--- src/rtl/bus_arbiter.sv ---
// Two-requester system-bus arbiter: round-robin grant between core and debug,
// one latched transaction at a time, with bus error and timeout reporting.
module bus_arbiter #(
   parameter int AddrWidth     = 32,
   parameter int DataWidth     = 32,
   parameter int TimeoutCycles = 255
) (
   input  logic                 clk,
   input  logic                 rst,
   input  logic                 core_rd,
   input  logic                 core_wr,
   input  logic [AddrWidth-1:0] core_addr,
   input  logic [DataWidth-1:0] core_wdata,
   input  logic [2:0]           core_size,
   output logic [DataWidth-1:0] core_rdata,
   output logic                 core_done,
   output logic                 core_fault,
   input  logic                 dbg_rd,
   input  logic                 dbg_wr,
   input  logic [AddrWidth-1:0] dbg_addr,
   input  logic [DataWidth-1:0] dbg_wdata,
   input  logic [2:0]           dbg_size,
   output logic [DataWidth-1:0] dbg_rdata,
   output logic                 dbg_done,
   output logic                 dbg_fault,
   output logic                 bus_rd,
   output logic                 bus_wr,
   output logic [AddrWidth-1:0] bus_addr,
   output logic [DataWidth-1:0] bus_wdata,
   output logic [2:0]           bus_size,
   input  logic [DataWidth-1:0] bus_rdata,
   input  logic                 bus_ack,
   input  logic                 bus_err,
   output logic                 owner_dbg
);

   localparam int CntWidth = (TimeoutCycles < 2) ? 1 : $clog2(TimeoutCycles + 1);
   localparam logic [CntWidth-1:0] CntLast = CntWidth'(TimeoutCycles - 1);

   typedef enum logic [1:0] {
      IDLE = 2'd0,
      BUSY = 2'd1,
      RESP = 2'd2
   } state_t;

   state_t               state_q, state_d;
   logic                 owner_dbg_q, owner_dbg_d;
   logic                 last_dbg_q, last_dbg_d;
   logic                 rd_q, rd_d;
   logic                 wr_q, wr_d;
   logic [AddrWidth-1:0] addr_q, addr_d;
   logic [DataWidth-1:0] wdata_q, wdata_d;
   logic [2:0]           size_q, size_d;
   logic [CntWidth-1:0]  cnt_q, cnt_d;
   logic [DataWidth-1:0] rdata_q, rdata_d;
   logic                 fault_q, fault_d;

   logic core_act, dbg_act, grant_dbg;
   logic busy, resp, illegal;

   assign core_act  = core_rd | core_wr;
   assign dbg_act   = dbg_rd | dbg_wr;
   // Debug wins only when alone, or on a tie when core was granted last.
   assign grant_dbg = dbg_act & (~core_act | ~last_dbg_q);
   assign illegal   = rd_q & wr_q;

   always_comb begin
      state_d     = state_q;
      owner_dbg_d = owner_dbg_q;
      last_dbg_d  = last_dbg_q;
      rd_d        = rd_q;
      wr_d        = wr_q;
      addr_d      = addr_q;
      wdata_d     = wdata_q;
      size_d      = size_q;
      cnt_d       = cnt_q;
      rdata_d     = rdata_q;
      fault_d     = fault_q;
      case (state_q)
         IDLE: begin
            if (core_act | dbg_act) begin
               owner_dbg_d = grant_dbg;
               last_dbg_d  = grant_dbg;
               rd_d        = grant_dbg ? dbg_rd    : core_rd;
               wr_d        = grant_dbg ? dbg_wr    : core_wr;
               addr_d      = grant_dbg ? dbg_addr  : core_addr;
               wdata_d     = grant_dbg ? dbg_wdata : core_wdata;
               size_d      = grant_dbg ? dbg_size  : core_size;
               cnt_d       = '0;
               state_d     = BUSY;
            end
         end
         BUSY: begin
            if (illegal || bus_err) begin
               fault_d = 1'b1;
               rdata_d = '0;
               state_d = RESP;
            end else if (bus_ack) begin
               fault_d = 1'b0;
               rdata_d = wr_q ? '0 : bus_rdata;
               state_d = RESP;
            end else if (cnt_q == CntLast) begin
               fault_d = 1'b1;
               rdata_d = '0;
               state_d = RESP;
            end else begin
               cnt_d = cnt_q + CntWidth'(1);
            end
         end
         RESP: begin
            state_d = IDLE;
         end
         default: begin
            state_d = IDLE;
         end
      endcase
   end

   always_ff @(posedge clk or posedge rst) begin
      if (rst) begin
         state_q     <= IDLE;
         owner_dbg_q <= 1'b0;
         last_dbg_q  <= 1'b1;
         rd_q        <= 1'b0;
         wr_q        <= 1'b0;
         addr_q      <= '0;
         wdata_q     <= '0;
         size_q      <= '0;
         cnt_q       <= '0;
         rdata_q     <= '0;
         fault_q     <= 1'b0;
      end else begin
         state_q     <= state_d;
         owner_dbg_q <= owner_dbg_d;
         last_dbg_q  <= last_dbg_d;
         rd_q        <= rd_d;
         wr_q        <= wr_d;
         addr_q      <= addr_d;
         wdata_q     <= wdata_d;
         size_q      <= size_d;
         cnt_q       <= cnt_d;
         rdata_q     <= rdata_d;
         fault_q     <= fault_d;
      end
   end

   // Every output decodes registered state only, so strobes fall the cycle after ack/err.
   assign busy      = (state_q == BUSY);
   assign resp      = (state_q == RESP);
   assign bus_rd    = busy & rd_q & ~wr_q;
   assign bus_wr    = busy & wr_q & ~rd_q;
   assign bus_addr  = busy ? addr_q  : '0;
   assign bus_wdata = busy ? wdata_q : '0;
   assign bus_size  = busy ? size_q  : '0;
   assign owner_dbg = (state_q != IDLE) & owner_dbg_q;

   assign core_done  = resp & ~owner_dbg_q;
   assign core_rdata = core_done ? rdata_q : '0;
   assign core_fault = core_done & fault_q;
   assign dbg_done   = resp & owner_dbg_q;
   assign dbg_rdata  = dbg_done ? rdata_q : '0;
   assign dbg_fault  = dbg_done & fault_q;

endmodule

--- config.mk ---
export PLATFORM = asap7
export DESIGN_NAME = bus_arbiter
export DESIGN_NICKNAME = d
export VERILOG_FILES = /design/src/rtl/bus_arbiter.sv
export SDC_FILE = /design/constraint.sdc
export NUM_CORES = 1
export LEC_CHECK = 0
export BUFFER_PORTS_ARGS = -buffer_cell BUFx2_ASAP7_75t_R
export CORE_MARGIN = 1
export CORE_UTILIZATION = 46
export CORNER = TC
export DETAILED_ROUTE_END_ITERATION = 12
export PLACE_DENSITY = 0.79
export RECOVER_POWER = 50
export SLEW_MARGIN = 40
export SYNTH_ARGS = -nofsm -noshare
export SYNTH_HDL_FRONTEND = slang
export SYNTH_SLANG_ARGS = --single-unit
--- constraint.sdc ---
# times in ps, capacitances in fF
create_clock -name clk -period 480 [get_ports clk]
set_input_delay 96 -clock clk [delete_from_list [all_inputs] [get_ports clk]]
set_output_delay 96 -clock clk [all_outputs]
set_load 10 [all_outputs]
# --- Yosys cells after proc, flatten, opt, wreduce, memory -nomap -nowiden ---
# Cells that the tools add are included.
word_totals:
  mem_bits_rw: 0
  latch_bits: 0
  in_bits: 174
  register_bits: 114
  mem_bits_ro: 0
  word_cells: 76
  output_inout_bits: 138
  memories: 0
op_classes:
  shift: 0
  n_mux: 27
  mul: 0
  bitwise_logic: 20
  magnitude_cmp: 0
  n_addsub: 1
  n_reduce_logical: 9
  div: 0
  n_eq_ne: 8
op_table:
  columns: ["cell", "count"]
  rows:
  - ["2-to-1 mux 32 bit", 10]
  - ["2-to-1 mux 8 bit", 4]
  - ["case mux 8 bit (2 select lines)", 1]
  - ["AND 1 bit", 11]
  - ["adder 8 x 1 -> 8 bit (second input constant)", 1]
  - ["equality test 8 bit (second input constant)", 1]
  - ["2-to-1 mux 2 bit", 4]
  - ["inequality test 2 bit (second input constant)", 4]
  - ["2-to-1 mux 3 bit", 2]
  - ["AND reduction 2 bit", 3]
  - ["2-to-1 mux 1 bit", 5]
  - ["inverter 1 bit", 5]
  - ["AND reduction 5 bit", 1]
  - ["inequality test 4 x 2 -> 1 bit (second input constant)", 1]
  - ["bitwise OR 1 bit", 4]
  - ["case mux 2 bit (2 select lines)", 1]
  - ["nonzero test 2 bit", 2]
  - ["nonzero test 3 bit", 1]
  - ["equality test 2 x 1 -> 1 bit (second input constant)", 1]
  - ["equality test 2 bit (second input constant)", 1]
  - ["zero test 2 bit", 1]
  - ["logical OR 1 bit", 1]

# --- Depth between registers and ports, before layout ---
# Gate-level depths: netlist of run 1.
logic_depth:
  word_depth: 5
  mapped_depth: 6
  ltp_nobuf: 5

# --- Least setup slack after synthesis of run 1 ---
# Ideal clock, no wire load.
synth_timing:
  path_type: "register to output"
  startpoint: "reg state_q[0]"
  endpoint: "out bus_size[0]"
  n_path_buf: 2
  t_arrival_ps: 254.1
  slack_ps: 129.9
  t_required_ps: 384.0
  path_stages_with_launch: 6
  cell_sequence: "DFFASRHQNx1 -> INVx1 -> NAND2x1 -> BUFx2 -> BUFx3 -> NOR2x1"
synth_between:
  elab_chain_cells: 2
synth_lines:
  columns: ["item", "line_no", "source"]
  rows:
  - ["start, declared", "46", "state_t state_q, state_d;"]
  - ["start signal, assigned", "133", "state_q <= state_d;"]
  - ["equality test 2 x 1 -> 1 bit", "148", "assign busy = (state_q == BUSY);"]
  - ["2-to-1 mux 3 bit", "154", "assign bus_size = busy ? size_q : '0;"]
  - ["end, declared", "30", "output logic [2:0] bus_size,"]
# No other way between the ends.

# --- Worst setup path after layout of run 1 ---
layout_timing:
  startpoint: "reg state_q[0]"
  endpoint: "out bus_addr[5]"
layout_between:
  elab_chain_cells: 2
layout_lines:
  columns: ["item", "line_no", "source"]
  rows:
  - ["equality test 2 x 1 -> 1 bit", "148", null]
  - ["2-to-1 mux 32 bit", "152", "assign bus_addr = busy ? addr_q : '0;"]
  - ["end, declared", "28", "output logic [AddrWidth-1:0] bus_addr,"]
# No other way between the ends.

==> results.yml, run 1 <==
status:
  status: "complete, but fails checks"
  violations: "slew limit"
clock_network:
  tritoncts: "done"
  clockBufferDepth: 2
  clock-sinks: 114
  clkLatencyLatePin_ps: 84
  cts_buffers: 17
  hold_buffers: 0
  cts_setup_buffers: 0
  cts_resized: 0
  clkSlewWorstSetupHoldPaths_ps: 15
  cts_max_level: 4
  root_buffer: "BUFx4"
timing:
  skew_ps: 6.03
  hold_viol: 0
  post-route-min-period_ps: 474
  worst_pin_slew_ps: 363
  max_freq_mhz: 2110
  max_slew_margin_pct: -13.4
  setup_violations: 0
  finalMaxSlewViolations: 41
  min_period_over_period_pct: 98.8
  rsz0062_at_grt: "yes"
floorplanning:
  start_util_pct: 46.7
  ios: 312
  dieArea_um2: 281
  rows: 54
  core_area_um2: 214
  die_width_um: 16.8
  die_height_um: 16.8
worst_setup_path:
  crit_arrival_ps: 378
  required_ps: 384
  cp_slowest_stage_delay_ps: 71
  path_cells: "INVx1 -> NAND2x1 -> BUFx10 -> NOR2x1 -> BUFx2"
  cp-end-kind: "output pin"
  path_class: "flip-flop to output pin"
  ff2ff_path_depth: 7
  start_kind: "flip-flop"
  slowest_stage: "DFFASRHQNx1"
  crit_path_max_fanout: 33
routing:
  firstDrtPassIters: 4
  wl_per_cell_um: 2.07
  num_vias: 8505
  drc: 0
  vias_per_cell: 6.83
  first_iter_violations: 209
  postRouteAntennaNets: 0
  dr_wl_m4_um: 406
  m2_length_um: 933
  finalWirelength_mm: 2.58
  dr_wl_m3_mm: 1.12
final_layout:
  fill_cells: 1203
  finalNetCount: 1299
  fin_cells: 1246
  drive_above_1_share_pct: 47.5
  diodes: 0
  regArea_um2: 43.2
  syn2layout_area_growth_pct: 33.3
  fin_area_um2: 133
  multiInputGateArea_um2: 49.5
global_routing:
  grt.total_usage_pct: 11.0
  grt_pass1_wl_mm: 4.02
  grt_max_degree: 100
  first_global_vias: 7819
  grt_overflow_total: 0
power_and_ir_drop:
  power.share.switching_pct: 49.0
  cellLeakagePower_nw: 98.9
  pwr-share-clk_pct: 16.0
  ir_drop_mv: 6.13
  p_comb_share_pct: 56.1
  intPower_w: 0.00102
  p_seq_share_pct: 27.9
  p_sw_w: 0.000980
  pwr_density_cell_nw_per_um2: 15000
place:
  port_buffers: 311
  post_dp_cell_area_um2: 128
  dp_hpwl_mm: 1.92
  gp_congestion: 0.556
  dp.cells: 1212
logic_synthesis:
  synth_seq_cells: 114
  synth_area_leader_cell: "DFFASRHQNx1"
  yosys_warnings: 1
  syn_area_per_cell_um2: 0.138
  synth_top_area_share_pct: 43.2
  synth_area_leaders: "DFFASRHQNx1 (43%), NOR2x1 (12%), OA211x2 (8.0%)"
  synth.top_cells.by_count: "NOR2x1 (139), DFFASRHQNx1 (114), AO21x1 (72), OA21x2 (72), OA211x2 (69)"
  yosysMostFrequentCell: "NOR2x1"
  synth_area_um2: 100
  synth_cell_types: 30
  syn_inst: 728
  synthArstFlopShare_pct: 100
  synth_ff_type: "DFFASRHQNx1"
  yosysSeqAreaShare_pct: 43.2
flow_run:
  cap_violations: 0
worst_hold_path:
  worstHoldPathType: "primary input to flip-flop"
  worstHoldPathCells: 2
-- cell type report --
class / instances / area share [%]
flip-flops and latches: 114 / 32.4
tie cells: 114 / 3.74
clock buffers: 20 / 2.96
clock inverters: 12 / 1.04
repair buffers: 331 / 18.8
well taps: 108 / 2.36
multi-input cells: 497 / 37.1
inverters: 50 / 1.64
-- path summary, 6_finish.rpt --
check | start | endpoint | slack (ps)
hold reg to reg | cnt_q[7] | cnt_q[7] | 59
max in group asynchronous | rst | wdata_q[9] | 172
setup / recovery | state_q[0] | bus_addr[5] | 6
setup reg to reg | state_q[0] | rdata_q[3] | 161
hold / removal | bus_rdata[10] | rdata_q[10] | 30
min in group asynchronous | rst | wdata_q[27] | 93
-- cell families (layout without fill, tap and decap cells) --
group	after synthesis	count (layout)	share of synthesized area [%]
AOI/OAI and AO/OA	261	261	28.6
DFF	114	114	43.2
buffers and inverters	116	413	7.34
other	1	114	0.0437
and+or+nand+nor	236	236	20.9
-- sequential cells by signal, indices dropped and copies added, names as in the netlist, 2 cells and up --
| register | cells |
|---|---|
| size_q | 3 |
| state_q | 2 |
| addr_q | 32 |
| rdata_q | 32 |
| cnt_q | 8 |
| wdata_q | 32 |
-- per-layer routing --
metal	global-route usage [%]	up-vias	part of all wire, %
M7	0	-	0
M6	0	0	0
M5	3.73	0	4.9
M4	7.06	150	16
M3	19.1	696	43
M2	25.1	4497	36
M1	-	3162	-
-- layout by cell type, fill, tap and decap left out, types with 6 or more instances in the layout --
| cell | instances |
|---|---|
| AND3x1 | 6 |
| AO21x1 | 72 |
| BUFx2 | 317 |
| OA21x2 | 72 |
| BUFx6f | 8 |
| TIEHIx1 | 114 |
| DFFASRHQNx1 | 114 |
| AO22x2 | 28 |
| INVx1 | 50 |
| AND4x1 | 6 |
| OA211x2 | 69 |
| NAND2x1 | 68 |
| BUFx10 | 20 |
| NOR2x1 | 139 |
| OR3x1 | 7 |
-- power groups by stage --
| stage | Sequential, W | Clock (W) | Combinational [W] |
|---|---|---|---|
| 2_1_floorplan | 0.000538 | 0 | 0.000973 |
| 3_5_place_dp | 0.000561 | 0 | 0.00112 |
| 4_1_cts | 0.000557 | 0.000324 | 0.00112 |
| 5_1_grt | 0.000566 | 0.000334 | 0.00116 |
| 6_report | 0.000558 | 0.000320 | 0.00112 |
| 3_3_place_gp | 0.000560 | 0 | 0.00111 |
-- worst max-delay path, delay by kind of cell (launching register included) --
| kind | cells | cell delay (ps) |
|---|---|---|
| buffers and inverters | 3 | 121 |
| DFF | 1 | 71 |
| and+or+nand+nor | 2 | 78 |
-- per-stage QoR --
step | worst slack, ps | power (W) | hold WS [ps] | utilization, % | setup TNS (ps)
floorplan | 130 | 0.00151 | 57.5 | - | 0
global placement | 108 | 0.00167 | 59.4 | 59.6 | 0
detailed placement | 100 | 0.00168 | 59.4 | 59.8 | 0
CTS | 11.2 | 0.00200 | 28.8 | 62.3 | 0
global route | -7.60 | 0.00206 | 24.1 | 62.3 | -116
finish | 5.80 | 0.00200 | 30.5 | 62.3 | 0
Power figures use the tool's default switching activity.
==> run 2, diff against run 1 <==
- CORE_UTILIZATION: 46 -> 47
- CTS_BUF_LIST: default -> BUFx2_ASAP7_75t_R
- PLACE_DENSITY: 0.79 -> 0.81
==> results.yml, run 2 (synthesized netlist as in run 1, its figures left out) <==
timing:
  finalMaxSlewViolations: 49
  max_freq_mhz: 2200
  hold_viol: 0
  max_slew_margin_pct: -26.5
  skew_ps: 6.43
  rsz0062_at_grt: "no"
  fin_tns_setup_ps: 0
  min_period_over_period_pct: 94.8
  post-route-min-period_ps: 455
  worst_pin_slew_ps: 405
  setup_violations: 0
place:
  post_dp_cell_area_um2: 128
  dp.cells: 1211
  port_buffers: 311
  gp_congestion: 0.549
  dp_hpwl_mm: 1.88
clock_network:
  cts_buffers: 17
  cts_setup_buffers: 0
  clock-sinks: 114
  tritoncts: "done"
  cts_max_level: 4
  clockBufferDepth: 2
  clkLatencyLatePin_ps: 79
  root_buffer: "BUFx2"
  clkSlewWorstSetupHoldPaths_ps: 32
routing:
  first_iter_violations: 217
  finalWirelength_mm: 2.54
  vias_per_cell: 6.77
  postRouteAntennaNets: 0
  firstDrtPassIters: 4
  wl_per_cell_um: 2.04
  drc: 0
  num_vias: 8426
final_layout:
  layout_common_cells: "BUFx2 (334), NOR2x1 (139), DFFASRHQNx1 (114), TIEHIx1 (114)"
  final_common_cell: "BUFx2"
  diodes: 0
  syn2layout_area_growth_pct: 30.3
  multiInputGateArea_um2: 49.5
  fill_cells: 1166
  finalNetCount: 1300
  regArea_um2: 43.2
  top_regs: "addr_q (32), rdata_q (32), wdata_q (32)"
  drive_above_1_share_pct: 47.7
  fin_cells: 1245
  utilization_pct: 62.8
  fin_area_um2: 130
global_routing:
  grt_overflow_total: 0
  grt_max_degree: 72
  grt_pass1_wl_mm: 3.96
  grt.total_usage_pct: 11.0
  first_global_vias: 7800
worst_setup_path:
  start_kind: "flip-flop"
  cp_slowest_stage_delay_ps: 75
  crit_arrival_ps: 359
  required_ps: 384
  path_class: "flip-flop to output pin"
  path_cells: "INVx1 -> OR3x2 -> BUFx6f -> NOR2x1 -> BUFx2"
  crit_path_max_fanout: 24
  slowest_stage: "DFFASRHQNx1"
  cp-end-kind: "output pin"
power_and_ir_drop:
  power.share.switching_pct: 51.5
  p_seq_share_pct: 29.6
  totalPowerFinal_w: 0.00185
  p_comb_share_pct: 61.9
  intPower_w: 0.000898
  pwr-share-clk_pct: 8.6
  cellLeakagePower_nw: 93.5
  p_sw_w: 0.000954
  ir_drop_mv: 5.37
  pwr_density_cell_nw_per_um2: 14200
floorplanning:
  die_height_um: 16.6
  rows: 53
  dieArea_um2: 275
  start_util_pct: 48.2
  core_area_um2: 208
  ios: 312
  die_width_um: 16.6
status:
  status: "complete, but fails checks"
  violations: "slew limit"
worst_hold_path:
  worstHoldPathType: "primary input to flip-flop"
flow_run:
  cap_violations: 0
run 2: cell count changes in the layout (fill, tap and decap cells not counted):
cell,change
BUFx4,-1
INVx3,+1
BUFx6f,+2
BUFx2,+17
INVx5,-1
BUFx3,+3
OR3x2,+1
OR3x1,-1
INVx4,-3
CKINVDCx5p33,-1
INVx6,-3
BUFx10,-20
INVx2,+7
run 2: path summary, 6_finish.rpt:
path | from | to | slack [ps] | depth (start not counted)
setup reg to reg | state_q[0] | rdata_q[14] | 133 | 5
min in group asynchronous | rst | wdata_q[30] | 116 | 2
max in group asynchronous | rst | wdata_q[0] | 146 | 3
hold reg to reg | cnt_q[7] | cnt_q[7] | 59 | 1
hold / removal | bus_rdata[7] | rdata_q[7] | 29 | 2
setup / recovery | state_q[0] | dbg_rdata[6] | 25 | 5
run 2: repair_timing:
item                                    4_1_cts  5_1_grt
hold buffers                                  0        0
endpoints found under the setup margin        0       44
gates resized for setup                       0        2
run 2: layer usage:
layer	vias to the layer above	routed length (um)	GRT usage [%]	part of all wire, %
M5	4	134	4.24	5.3
M1	3164	-	-	-
M7	-	0	0	0
M6	0	0	0	0
M2	4445	887	24.2	35
M3	661	1100	19.2	43
M4	152	414	7.32	16
run 2: area by class of cell:
class | count | area share [%]
tie | 114 | 3.82
tap | 106 | 2.37
sequential | 114 | 33.1
multi-input combinational | 497 | 38.0
clock inverter | 12 | 0.637
inverter | 50 | 1.68
clock buffer | 20 | 1.12
timing repair buffer | 332 | 19.3
run 2: power groups by stage:
stage	registers [W]	clock network [W]	logic, W
global placement	0.000553	0	0.00113
floorplan	0.000538	0	0.000973
detailed placement	0.000554	0	0.00114
global route	0.000556	0.000170	0.00119
CTS	0.000547	0.000162	0.00114
finish	0.000547	0.000159	0.00115
run 2: worst max-delay path: cells and delay by family (launching register included):
| family | cells | cell delay, ps |
|---|---|---|
| flops | 1 | 75 |
| buf+inv | 3 | 112 |
| simple gates | 2 | 81 |
run 2: per-stage QoR:
| step | hold WS (ps) | setup slack [ps] |
|---|---|---|
| floorplan | 57.5 | 130 |
| global placement | 59.5 | 104 |
| detailed placement | 59.7 | 95.7 |
| CTS | 23.8 | 3.35 |
| global route | 16.9 | 3.29 |
| finish | 29.3 | 24.8 |
